## config.mk

```make
export PLATFORM = asap7
export DESIGN_NAME = reg_display_shadow
export DESIGN_NICKNAME = d
export VERILOG_FILES = /design/src/rtl/reg_display_shadow.sv
export SDC_FILE = /design/constraint.sdc
export NUM_CORES = 1
export LEC_CHECK = 0
export ABC_AREA = 1
export BUFFER_PORTS_ARGS = -buffer_cell BUFx2_ASAP7_75t_R
export CORE_AREA = 1.2 1.2 27.6 27.8
export CORNER = BC
export DETAILED_ROUTE_END_ITERATION = 10
export DIE_AREA = 0 0 28.8 29
export HOLD_SLACK_MARGIN = 3.0
export RECOVER_POWER = 100
export SETUP_SLACK_MARGIN = 2.0
export SLEW_MARGIN = 20
export SYNTH_ARGS = -nofsm -noshare
export SYNTH_HDL_FRONTEND = slang
export SYNTH_SLANG_ARGS = --single-unit
export TNS_END_PERCENT = 1
```

## constraint.sdc

```tcl
# times in ps, capacitances in fF
create_clock -name clk -period 200 [get_ports clk]
set_input_delay 10 -clock clk [delete_from_list [all_inputs] [get_ports clk]]
set_output_delay 10 -clock clk [all_outputs]
set_load 5 [all_outputs]
```

## src/rtl/reg_display_shadow.sv

```systemverilog
// reg_display_shadow: shadows r0..r7 from the register-file write port and feeds a freezable view to the display.
// Optional write counter while frozen is enabled by defining REG_DISPLAY_WR_COUNT_EN.
module reg_display_shadow #(
  parameter int DATA_W          = 16,
  parameter int DEBOUNCE_CYCLES = 500000
) (
  input  logic              clk,
  input  logic              rst_n,
  input  logic              wr_en,
  input  logic [2:0]        wr_addr,
  input  logic [DATA_W-1:0] wr_data,
  input  logic              freeze_btn,
  output logic [DATA_W-1:0] reg_0,
  output logic [DATA_W-1:0] reg_1,
  output logic [DATA_W-1:0] reg_2,
  output logic [DATA_W-1:0] reg_3,
  output logic [DATA_W-1:0] reg_4,
  output logic [DATA_W-1:0] reg_5,
  output logic [DATA_W-1:0] reg_6,
  output logic [DATA_W-1:0] reg_7,
  output logic              frozen,
  output logic [7:0]        dirty,
  output logic              update_pulse,
  output logic [15:0]       wr_count
);
  localparam int CW = $clog2(DEBOUNCE_CYCLES);
  typedef enum logic [1:0] {LIVE, FROZEN, CATCHUP} state_t;
  state_t state, nxt;
  logic sync_a, sync_b, level, strobe;
  logic [CW-1:0] cnt;
  logic [DATA_W-1:0] shadow [8];
  logic [DATA_W-1:0] disp [8];
  // press strobe fires on the cycle the accepted level is about to fall
  assign strobe = level && !sync_b && cnt == CW'(DEBOUNCE_CYCLES - 1);
  always_ff @(posedge clk or negedge rst_n) begin
    if (!rst_n) begin
      sync_a <= 1'b1;
      sync_b <= 1'b1;
      level  <= 1'b1;
      cnt    <= '0;
    end else begin
      sync_a <= freeze_btn;
      sync_b <= sync_a;
      if (sync_b == level) cnt <= '0;
      else if (cnt == CW'(DEBOUNCE_CYCLES - 1)) begin
        level <= sync_b;
        cnt   <= '0;
      end else cnt <= cnt + 1'b1;
    end
  end
  always_comb begin
    nxt = state;
    if (state == CATCHUP) nxt = LIVE;
    else if (strobe) nxt = (state == LIVE) ? FROZEN : CATCHUP;
  end
  always_ff @(posedge clk or negedge rst_n) begin
    if (!rst_n) begin
      state  <= LIVE;
      frozen <= 1'b0;
    end else begin
      state  <= nxt;
      frozen <= nxt == FROZEN;
    end
  end
  // a write during catch-up lands after the shadow copy, so it wins
  always_ff @(posedge clk or negedge rst_n) begin
    if (!rst_n) begin
      for (int i = 0; i < 8; i++) begin
        shadow[i] <= '0;
        disp[i]   <= '0;
      end
      dirty        <= '0;
      update_pulse <= 1'b0;
    end else begin
      update_pulse <= (state == LIVE && wr_en) || state == CATCHUP;
      if (state == CATCHUP) begin
        for (int i = 0; i < 8; i++) disp[i] <= shadow[i];
        dirty <= '0;
      end
      if (wr_en) begin
        shadow[wr_addr] <= wr_data;
        if (state == FROZEN) dirty[wr_addr] <= 1'b1;
        else disp[wr_addr] <= wr_data;
      end
    end
  end
`ifdef REG_DISPLAY_WR_COUNT_EN
  always_ff @(posedge clk or negedge rst_n) begin
    if (!rst_n) wr_count <= '0;
    else if (state == CATCHUP) wr_count <= '0;
    else if (state == FROZEN && wr_en && wr_count != 16'hFFFF) wr_count <= wr_count + 1'b1;
  end
`else
  assign wr_count = '0;
`endif
  assign reg_0 = disp[0];
  assign reg_1 = disp[1];
  assign reg_2 = disp[2];
  assign reg_3 = disp[3];
  assign reg_4 = disp[4];
  assign reg_5 = disp[5];
  assign reg_6 = disp[6];
  assign reg_7 = disp[7];
endmodule

```

==> results.py, run 1 <==
metrics = {
    "routing": {
        "top_layer": "M5",
        "vias": 14400,
        "dr_wl_m3_um": 2640,
        "wirelength_um": 5400,
        "avgViaCountPerCell": 6.68,
        "ant_nets": 0,
        "drt-m2-wl_um": 2080,
        "drtIter0Drc": 352,
        "first_pass_iters": 3,
        "routed-wl-m4_um": 553,
        "routedWlPerCell_um": 2.50,
        "drc_errors": 0,
    },
    "synth": {
        "yosys.area_share.simple": 0.172,
        "syn_inst": 1382,
        "synthAdderAreaFrac": 0,
        "async_reset_ff_frac": 1.00,
        "synth_flop_cell": "DFFASRHQNx1",
        "ys_ff_latch": 290,
        "synth_cell_types": 31,
        "synth_area_leaders": "DFFASRHQNx1 53%, NOR2x1 8.3%, AO21x1 5.8%",
        "synthXorXnorAreaFrac": 0.00388,
        "avgSynthCellArea_um2": 0.150,
        "synth_top_area_frac": 0.532,
        "synth_top_area_cell": "DFFASRHQNx1",
        "netlist_area_um2": 207,
        "synth_comb_area_leader": "compound AO/OA/AOI/OAI gates",
        "synth_compound_area_frac": 0.204,
        "yosysWarningCount": 1,
        "ys_seq_area_frac": 0.532,
    },
    "worst_setup_path": {
        "slowest_delay_ps": 53,
        "crit_required_ps": 248,
        "critPathMaxFanout": 16,
        "path_cells": "NOR2x2 -> BUFx2 -> AO21x1 -> BUFx3 -> OAI21x1",
        "crit_slowest_cell": "DFFASRHQNx1",
        "cp.arrival_ps": 242,
        "critPathKind": "flop to flop",
        "cp-end-kind": "flop",
        "start_kind": "flop",
    },
    "clock_network": {
        "cts_htree_levels": 1,
        "cts_resized": 0,
        "cts_tree": "built",
        "cts_buffer_depth": 3,
        "cts_made_buffers": 17,
        "path_clk_slew_ps": 14,
        "root_buffer": "BUFx8",
        "insertion_delay_ps": 66,
        "clock_sinks": 290,
    },
    "die": {
        "fp.dieH_um": 29,
        "core_region_area_um2": 690,
        "start_util": 0.300,
        "die_w_um": 28.8,
        "placementRows": 97,
        "die_area_um2": 835,
        "io_pins": 177,
    },
    "min_path": {
        "hold_path_class": "input port to flop",
    },
    "finish": {
        "largestRegisters": "shadow: 128 flops, cnt: 19 flops",
        "synthToLayoutAreaGrowth_pct": 20.1,
        "num-fill-cells": 3350,
        "post-route-cell-area_um2": 248,
        "multi_input_area_um2": 77.6,
        "largest_reg_flops": 128,
        "nets": 1928,
        "antenna_cells": 0,
        "drive_gt1_frac": 0.193,
        "top_register": "shadow",
        "layout_common_cells": "290 x DFFASRHQNx1, 290 x TIEHIx1, 260 x BUFx2, 223 x INVx1, 197 x NOR2x1",
        "seq_area_um2": 110,
    },
    "sta": {
        "finalHoldViolCount": 0,
        "min_period_ps": 194,
        "finalCritPeriodShare": 0.970,
        "maxSlewViolCount": 0,
        "setup_tns_ps": 0,
        "finClkSkew_ps": 5.63,
        "timing.fmax_ghz": 5.15,
        "relSlewSlack": 0.332,
        "setup_viol": 0,
        "rsz0062_at_grt": "false",
        "tightestPinTransition_ps": 214,
    },
    "placed_design": {
        "gp_congestion": 0.561,
        "dp_hpwl_um": 3800,
        "postPlaceCellArea_um2": 239,
        "portBuffers": 160,
    },
    "status": {
        "status": "complete, no violations",
    },
    "power_and_ir_drop": {
        "clkPwrFrac": 0.290,
        "power.internal_mw": 3.78,
        "seqPwrFrac": 0.434,
        "comb_power_share": 0.276,
        "swShare": 0.355,
        "power.density_nw_per_um2": 23600,
        "p_leak_nw": 114,
        "power_mw": 5.85,
        "ir_drop_uv": 9950,
        "p_sw_mw": 2.08,
    },
    "flow_run": {
        "drv_cap": 0,
    },
    "global_routing": {
        "grt_remaining_overflow": 0,
        "grt_pass1_wl_um": 7960,
        "grt_pass1_vias": 12800,
        "grt_max_degree": 60,
        "track_usage": 0.0771,
    },
}
## worst max-delay path, delay by kind of cell (launching register included)
kind | cells | cell delay, ps
DFF | 1 | 53
and+or+nand+nor | 1 | 24
AOI/OAI and AO/OA | 2 | 34
buffers and inverters | 2 | 56
## cells by family after synthesis
| group | after synthesis |
|---|---|
| AOI/OAI and AO/OA | 382 |
| xor gates and xnor gates | 5 |
| DFF | 290 |
| other | 2 |
| buffers and inverters | 327 |
| and+or+nand+nor | 376 |
## metrics by stage
stage | hold WS, ps | worst slack, ps | std cells | utilization
finish | 6.34 | 5.97 | 2158 | 0.360
detailed placement | 13.4 | 13.7 | 2064 | 0.346
floorplan | -15.8 | 2.51 | 1686 | -
global placement | 13.6 | 15.5 | 2064 | 0.346
global route | 4.42 | 3.31 | 2158 | 0.360
CTS | 3.13 | 7.18 | 2157 | 0.363
## layout make-up
| cell class | instances | share of cell area |
|---|---|---|
| clock buffers | 23 | 0.0249 |
| clock inverters | 6 | 0.00393 |
| inverters | 229 | 0.0408 |
| multi-input cells | 763 | 0.312 |
| flip-flops and latches | 290 | 0.442 |
| well taps | 243 | 0.0285 |
| tie cells | 306 | 0.0539 |
| repair buffers | 298 | 0.0930 |
## final timing paths
| kind | start | slack [ps] | depth (start not counted) | to |
|---|---|---|---|---|
| min reg2reg | sync_a$_DFF_PN1_ | 28 | 1 | sync_b$_DFF_PN1_ |
| min | wr_data[6] | 6 | 6 | reg_7[6]$_DFF_PN0_ |
| max | state[1]$_DFF_PN0_ | 6 | 5 | reg_1[11]$_DFF_PN0_ |
| max in group asynchronous | rst_n | 23 | 7 | reg_7[7]$_DFF_PN0_ |
| max reg2reg | state[1]$_DFF_PN0_ | 6 | 5 | reg_1[11]$_DFF_PN0_ |
| min in group asynchronous | rst_n | 27 | 6 | reg_0[15]$_DFF_PN0_ |
## synth_stat cells (all sizes together), types with 2 or more instances
cell and instances:
OAI21 100, OR2 2, AO21 137, NAND2 102
INV 229, XOR2 3, NOR2 200, BUF 98
XNOR2 2, DFFASRHQN 290, AND3 51, AO22 2
AOI22 56, AND2 12, NAND3 5, AO32 6
AOI21 80, NOR3 3
## metal layers
layer,vias to the layer above,GRT usage
M1,5078,-
M2,8315,0.189
M3,892,0.156
M4,131,0.0187
M5,0,0.0124
M6,0,0
M7,-,0
## timing repair
item                                    4_1_cts  5_1_grt
setup buffers                                 0        1
hold buffers                                 64        0
endpoints found under the setup margin        0        2
endpoints found under the hold margin       510        0
## power by group through the flow
stage	logic [mW]	clock network [mW]	registers [mW]
2_1_floorplan	1.20	0	2.54
3_3_place_gp	1.61	0	2.58
3_5_place_dp	1.62	0	2.58
4_1_cts	1.65	1.71	2.54
5_1_grt	1.70	1.77	2.56
6_report	1.62	1.69	2.54
Note: power is estimated with default switching activity, not from simulation.
==> run 2: changes to the inputs <==
ABC_AREA = unset   (was 1)
CELL_PAD_IN_SITES_DETAIL_PLACEMENT = 0   (was unset)
CELL_PAD_IN_SITES_GLOBAL_PLACEMENT = 1   (was unset)
CORE_AREA = 1.2 1.2 28.1 28.3   (was 1.2 1.2 27.6 27.8)
DIE_AREA = 0 0 29.3 29.5   (was 0 0 28.8 29)
PLACE_DENSITY_LB_ADDON = 0.1   (was unset)
==> run 2 against run 1 <==
Clock skew up 0.80 ps. Critical path depth is the same. Routed wire length up 15%. Synthesized area up 3.8%. Combinational power fell by 5%. Total power shrank 0.62%. Count of clock-buffer cells in the layout grew 2. Maximum frequency shrank 2.3%. Synthesized cell count rose by 4.1%. Hold slack better by 0.58 ps. Critical endpoint is now cnt[13]$_DFF_PN0_. Largest power group unchanged.
==> results.py, run 2 <==
metrics = {
    "status": {
        "status": "complete, no violations",
    },
    "finish": {
        "nets": 1930,
        "fin_cells": 2167,
        "antenna_cells": 0,
        "post-route-util": 0.350,
        "synthToLayoutAreaGrowth_pct": 17.1,
        "num-fill-cells": 3601,
        "layout_common_cells": "290 x DFFASRHQNx1, 290 x TIEHIx1, 248 x BUFx2, 242 x INVx1, 113 x AO21x1",
        "largest_reg_flops": 128,
        "top_register": "shadow",
        "largestRegisters": "shadow: 128 flops, cnt: 19 flops",
        "drive_gt1_frac": 0.256,
    },
    "clock_network": {
        "insertion_delay_ps": 68,
        "cts_htree_levels": 1,
        "cts_buffer_depth": 3,
        "path_clk_slew_ps": 15,
        "root_buffer": "BUFx8",
        "cts_made_buffers": 18,
        "cts_tree": "built",
        "clock_sinks": 290,
    },
    "worst_setup_path": {
        "crit_slowest_cell": "DFFASRHQNx1",
        "cp-end-kind": "flop",
        "critPathMaxFanout": 6,
        "path_cells": "OR4x1 -> OR3x1 -> OR3x1 -> XOR2x2 -> AND2x2",
        "crit_required_ps": 252,
        "reg2regPathDepth": 5,
        "slowest_delay_ps": 45,
        "start_kind": "flop",
        "crit_top_cell": "OR3x1",
        "r2r_slack_ps": 1,
        "cp.arrival_ps": 251,
        "critPathKind": "flop to flop",
    },
    "synth": {
        "yosysWarningCount": 1,
        "ys_seq_area_frac": 0.512,
        "ys_ff_latch": 290,
        "synth_common_cells": "290 x DFFASRHQNx1, 242 x INVx1, 113 x AO21x1",
        "syn_inst": 1438,
        "yosysMostFrequentCell": "DFFASRHQNx1",
        "synth_cell_types": 38,
        "netlist_area_um2": 215,
        "avgSynthCellArea_um2": 0.149,
        "synth_area_leaders": "DFFASRHQNx1 51%, OAI21x1 5.4%, INVx1 4.9%",
        "synth_top_area_frac": 0.512,
        "synth_flop_cell": "DFFASRHQNx1",
        "async_reset_ff_frac": 1.00,
        "synth_top_area_cell": "DFFASRHQNx1",
    },
    "sta": {
        "maxSlewViolCount": 0,
        "rsz0062_at_grt": "true",
        "holdWs_ps": 6.92,
        "finalCritPeriodShare": 0.993,
        "finClkSkew_ps": 6.43,
        "timing.fmax_ghz": 5.04,
        "tightestPinTransition_ps": 209,
        "relSlewSlack": 0.347,
        "min_period_ps": 199,
        "fin_ws_ps": 1.42,
        "finalHoldViolCount": 0,
        "setup_viol": 0,
    },
    "die": {
        "fp.dieH_um": 29.5,
        "die_area_um2": 864,
        "die_w_um": 29.3,
        "placementRows": 99,
        "io_pins": 177,
        "core_region_area_um2": 717,
        "start_util": 0.299,
    },
    "placed_design": {
        "place_inst": 2078,
        "gp_congestion": 0.542,
        "dp_hpwl_um": 3770,
        "pre_cts_slack_ps": 2.52,
        "portBuffers": 160,
    },
    "global_routing": {
        "grt_pass1_vias": 13600,
        "track_usage": 0.0841,
        "grt_remaining_overflow": 0,
        "grt_pass1_wl_um": 8920,
        "grt_max_degree": 60,
    },
    "min_path": {
        "hold_path_class": "input port to flop",
        "hold_path_depth": 4,
    },
    "routing": {
        "routedWlPerCell_um": 2.87,
        "wirelength_um": 6220,
        "avgViaCountPerCell": 7.26,
        "ant_nets": 0,
        "vias": 15700,
        "top_layer": "M5",
        "dr_wl_m3_um": 3060,
        "drtIter0Drc": 305,
        "routed-wl-m4_um": 386,
        "drt-m2-wl_um": 2610,
        "drc_errors": 0,
        "first_pass_iters": 4,
    },
    "power_and_ir_drop": {
        "power.density_nw_per_um2": 23100,
        "ir_drop_uv": 8240,
        "power_mw": 5.82,
        "p_leak_nw": 113,
    },
    "flow_run": {
        "drv_cap": 0,
    },
}
[run 2: cell count changes after synthesis, sizes merged, moves of 30 or more]
cell / delta
AOI21: -80
AO32: +58
OAI22: +51
BUF: +39
OR3: +30
NOR2: -178
OA21: +54
AOI22: -56
AO22: +67
[run 2: routing by layer]
layer  vias to the layer above  GRT usage
M1                        5471          -
M2                        9352      0.206
M3                         771      0.175
M4                         133     0.0136
M5                           0     0.0148
M6                           0          0
M7                           -          0
[run 2: layout make-up]
class	count	area (um2)	area share
Inverter	245	10.8	0.0430
Tap cell	248	7.23	0.0288
Timing Repair Buffer	282	21.5	0.0854
Multi-Input combinational cell	764	81.6	0.325
Tie cell	306	13.4	0.0532
Sequential cell	290	110	0.437
Clock buffer	25	6.40	0.0255
Clock inverter	7	0.554	0.00220
[run 2: cell families (layout without fill, tap and decap cells)]
group	after synthesis	in the layout	synth area share
other	2	306	0.000408
AO/OA/AOI/OAI	521	521	0.276
AND/OR/NAND/NOR	229	229	0.0956
flip-flops	290	290	0.512
buffers and inverters	382	559	0.106
adder cells (fa/ha/maj)	8	8	0.00496
XOR/XNOR	6	6	0.00448
[run 2: final timing paths]
| check | startpoint | to |
|---|---|---|
| worst max-delay path | cnt[3]$_DFF_PN0_ | cnt[13]$_DFF_PN0_ |
| worst min-delay path | wr_data[7] | reg_3[7]$_DFF_PN0_ |
| worst max register to register | cnt[3]$_DFF_PN0_ | cnt[13]$_DFF_PN0_ |
| worst min register to register | sync_a$_DFF_PN1_ | sync_b$_DFF_PN1_ |
| max in group asynchronous | rst_n | shadow[125]$_DFFE_PN0P_ |
| min in group asynchronous | rst_n | shadow[58]$_DFFE_PN0P_ |
[run 2: report_power, final]
| group | switching (mW) | internal (mW) | total, mW |
|---|---|---|---|
| Clock | 0.836 | 0.903 | 1.74 |
| Combinational | 0.918 | 0.621 | 1.54 |
| Sequential | 0.249 | 2.29 | 2.54 |
| Total | 2.00 | 3.81 | 5.82 |
[run 2: repair_timing]
| item | in CTS | in global routing |
|---|---|---|
| gates resized for setup | 1 | 3 |
| pin swaps | 0 | 12 |
| endpoints found under the hold margin | 499 | 0 |
| setup buffers | 0 | 0 |
| hold buffers | 57 | 0 |
| setup endpoints to repair | 28 | 53 |
[run 2: worst max-delay path, delay by kind of cell, from the launching register on]
family           cells  cell delay (ps)
flip-flops           1               45
XOR/XNOR             1               27
AND/OR/NAND/NOR      4              110
[run 2: stage by stage]
| step | setup TNS [ps] | cell area (um2) |
|---|---|---|
| 2_1_floorplan | -6.17 | 228 |
| 3_3_place_gp | 0 | 242 |
| 3_5_place_dp | 0 | 242 |
| 4_1_cts | 0 | 253 |
| 5_1_grt | -81.1 | 251 |
| 6_report | 0 | 251 |
==> run 3: changes to the inputs <==
CORE_AREA = 1.2 1.2 20.3 39.4   (was 1.2 1.2 28.1 28.3)
DIE_AREA = 0 0 21.5 40.6   (was 0 0 29.3 29.5)
==> run 3 against run 2 <==
Sequential power barely moved. Maximum frequency rose by 0.82%. Sequential cell count did not move. Hold slack improved by 0.12 ps. Via count fell by 1.1%. Count of clock-buffer cells in the layout fell by 3. Final cell count rose by 1.7%. Die area rose by 0.99%. Critical path type unchanged. Largest cell class unchanged.
==> results.py, run 3 (same netlist as run 2, synthesis figures left out) <==
metrics = {
    "global_routing": {
        "grt_pass1_wl_um": 9040,
        "track_usage": 0.0836,
        "grt_remaining_overflow": 0,
        "grt_pass1_vias": 14100,
        "grt_max_degree": 74,
    },
    "die": {
        "core_region_area_um2": 719,
        "die_w_um": 21.5,
        "start_util": 0.299,
        "fp.dieH_um": 40.6,
        "io_pins": 177,
        "die_area_um2": 873,
        "placementRows": 140,
    },
    "clock_network": {
        "insertion_delay_ps": 69,
        "cts_tree": "built",
        "cts_buffer_depth": 3,
        "clock_sinks": 290,
        "cts_htree_levels": 1,
        "path_clk_slew_ps": 18,
        "cts_made_buffers": 16,
        "root_buffer": "BUFx8",
    },
    "worst_setup_path": {
        "crit_required_ps": 251,
        "cp.arrival_ps": 248,
        "crit_slowest_cell": "DFFASRHQNx1",
        "cp-end-kind": "flop",
        "critPathKind": "flop to flop",
        "path_cells": "BUFx6f -> BUFx2 -> OAI22x1 -> AO21x2",
        "worst-path-buf-inv": 2,
        "start_kind": "flop",
        "critPathMaxFanout": 28,
        "crit_family": "buffers and inverters",
        "slowest_delay_ps": 49,
    },
    "sta": {
        "finClkSkew_ps": 6.61,
        "tightestPinTransition_ps": 282,
        "rsz0062_at_grt": "true",
        "finalCritPeriodShare": 0.985,
        "min_period_ps": 197,
        "fin_ws_ps": 3.05,
        "timing.fmax_ghz": 5.08,
        "finalHoldViolCount": 0,
        "setup_viol": 0,
        "maxSlewViolCount": 0,
        "relSlewSlack": 0.120,
    },
    "finish": {
        "drive_gt1_frac": 0.259,
        "post-route-util": 0.352,
        "synthToLayoutAreaGrowth_pct": 17.8,
        "largestRegisters": "shadow: 128 flops, cnt: 19 flops",
        "largest_reg_flops": 128,
        "antenna_cells": 0,
        "post-route-cell-area_um2": 253,
        "num-fill-cells": 3566,
        "layout_common_cells": "290 x DFFASRHQNx1, 290 x TIEHIx1, 254 x BUFx2, 243 x INVx1, 113 x AO21x1",
        "fin_cells": 2204,
        "nets": 1938,
        "top_register": "shadow",
    },
    "routing": {
        "routed-wl-m4_um": 361,
        "dr_wl_m3_um": 3240,
        "routedWlPerCell_um": 2.81,
        "wirelength_um": 6200,
        "ant_nets": 0,
        "avgViaCountPerCell": 7.05,
        "first_pass_iters": 4,
        "vias": 15500,
        "drtIter0Drc": 324,
        "drt-m2-wl_um": 2450,
        "drc_errors": 0,
    },
    "power_and_ir_drop": {
        "p_leak_nw": 113,
        "ir_drop_uv": 10600,
        "power.density_nw_per_um2": 22500,
    },
    "min_path": {
        "hold_path_class": "input port to flop",
    },
    "placed_design": {
        "pre_cts_slack_ps": -0.783,
        "portBuffers": 160,
        "dp_hpwl_um": 3850,
        "gp_congestion": 0.541,
        "postPlaceCellArea_um2": 243,
        "place_inst": 2108,
    },
    "status": {
        "status": "complete, no violations",
    },
    "flow_run": {
        "drv_cap": 0,
    },
}
[run 3: worst min-delay path: cells and delay by family]
family / cells / cell delay (ps)
AND/OR/NAND/NOR: 1 / 25
AO/OA/AOI/OAI: 1 / 13
buffers and inverters: 2 / 34
[run 3: per-stage QoR]
step / hold slack [ps] / TNS [ps] / total power, mW
after floorplan: -15.8 / -6.17 / 3.69
after global placement: 11.8 / -1.51 / 4.09
after detailed placement: 11.9 / -0.783 / 4.10
after CTS: 3.01 / 0 / 5.76
after global routing: 4.08 / 0 / 5.89
final: 7.04 / 0 / 5.70
[run 3: layer usage]
layer,vias up,GRT usage,part of all wire
M7,-,0,0
M6,0,0,0
M5,2,0.0160,0.023
M4,101,0.0138,0.058
M3,687,0.183,0.52
M2,9274,0.192,0.40
M1,5484,-,-
[run 3: worst paths after layout]
check,from,to,slack [ps],cells past startpoint
setup reg to reg,state[1]$_DFF_PN0_,reg_2[10]$_DFF_PN0_,3,4
min in group asynchronous,rst_n,shadow[127]$_DFFE_PN0P_,22,6
setup / recovery,state[1]$_DFF_PN0_,reg_2[10]$_DFF_PN0_,3,4
hold / removal,wr_data[7],shadow[119]$_DFFE_PN0P_,7,4
max in group asynchronous,rst_n,sync_a$_DFF_PN1_,57,6
hold reg to reg,sync_a$_DFF_PN1_,sync_b$_DFF_PN1_,33,1
[run 3: report_power, final]
part	leakage (nW)	switching (mW)	total (mW)	internal, mW
clock network	5.95	0.807	1.62	0.814
logic	73.9	0.913	1.54	0.626
registers	33.1	0.249	2.54	2.29
[run 3: final cells by class]
class,instances,area (um2),share of cell area
Tap cell,280,8.16,0.0323
Inverter,245,10.8,0.0426
Tie cell,306,13.4,0.0530
Sequential cell,290,110,0.435
Clock inverter,5,0.627,0.00248
Clock buffer,22,5.74,0.0227
Multi-Input combinational cell,764,81.7,0.323
Timing Repair Buffer,292,22.5,0.0888
[run 3: repair_timing]
action                                  CTS  global route
setup buffers                             1             2
endpoints found under the setup margin    5             5
gates resized for setup                   1             0
hold buffers                             65             1
endpoints found under the hold margin   481             3
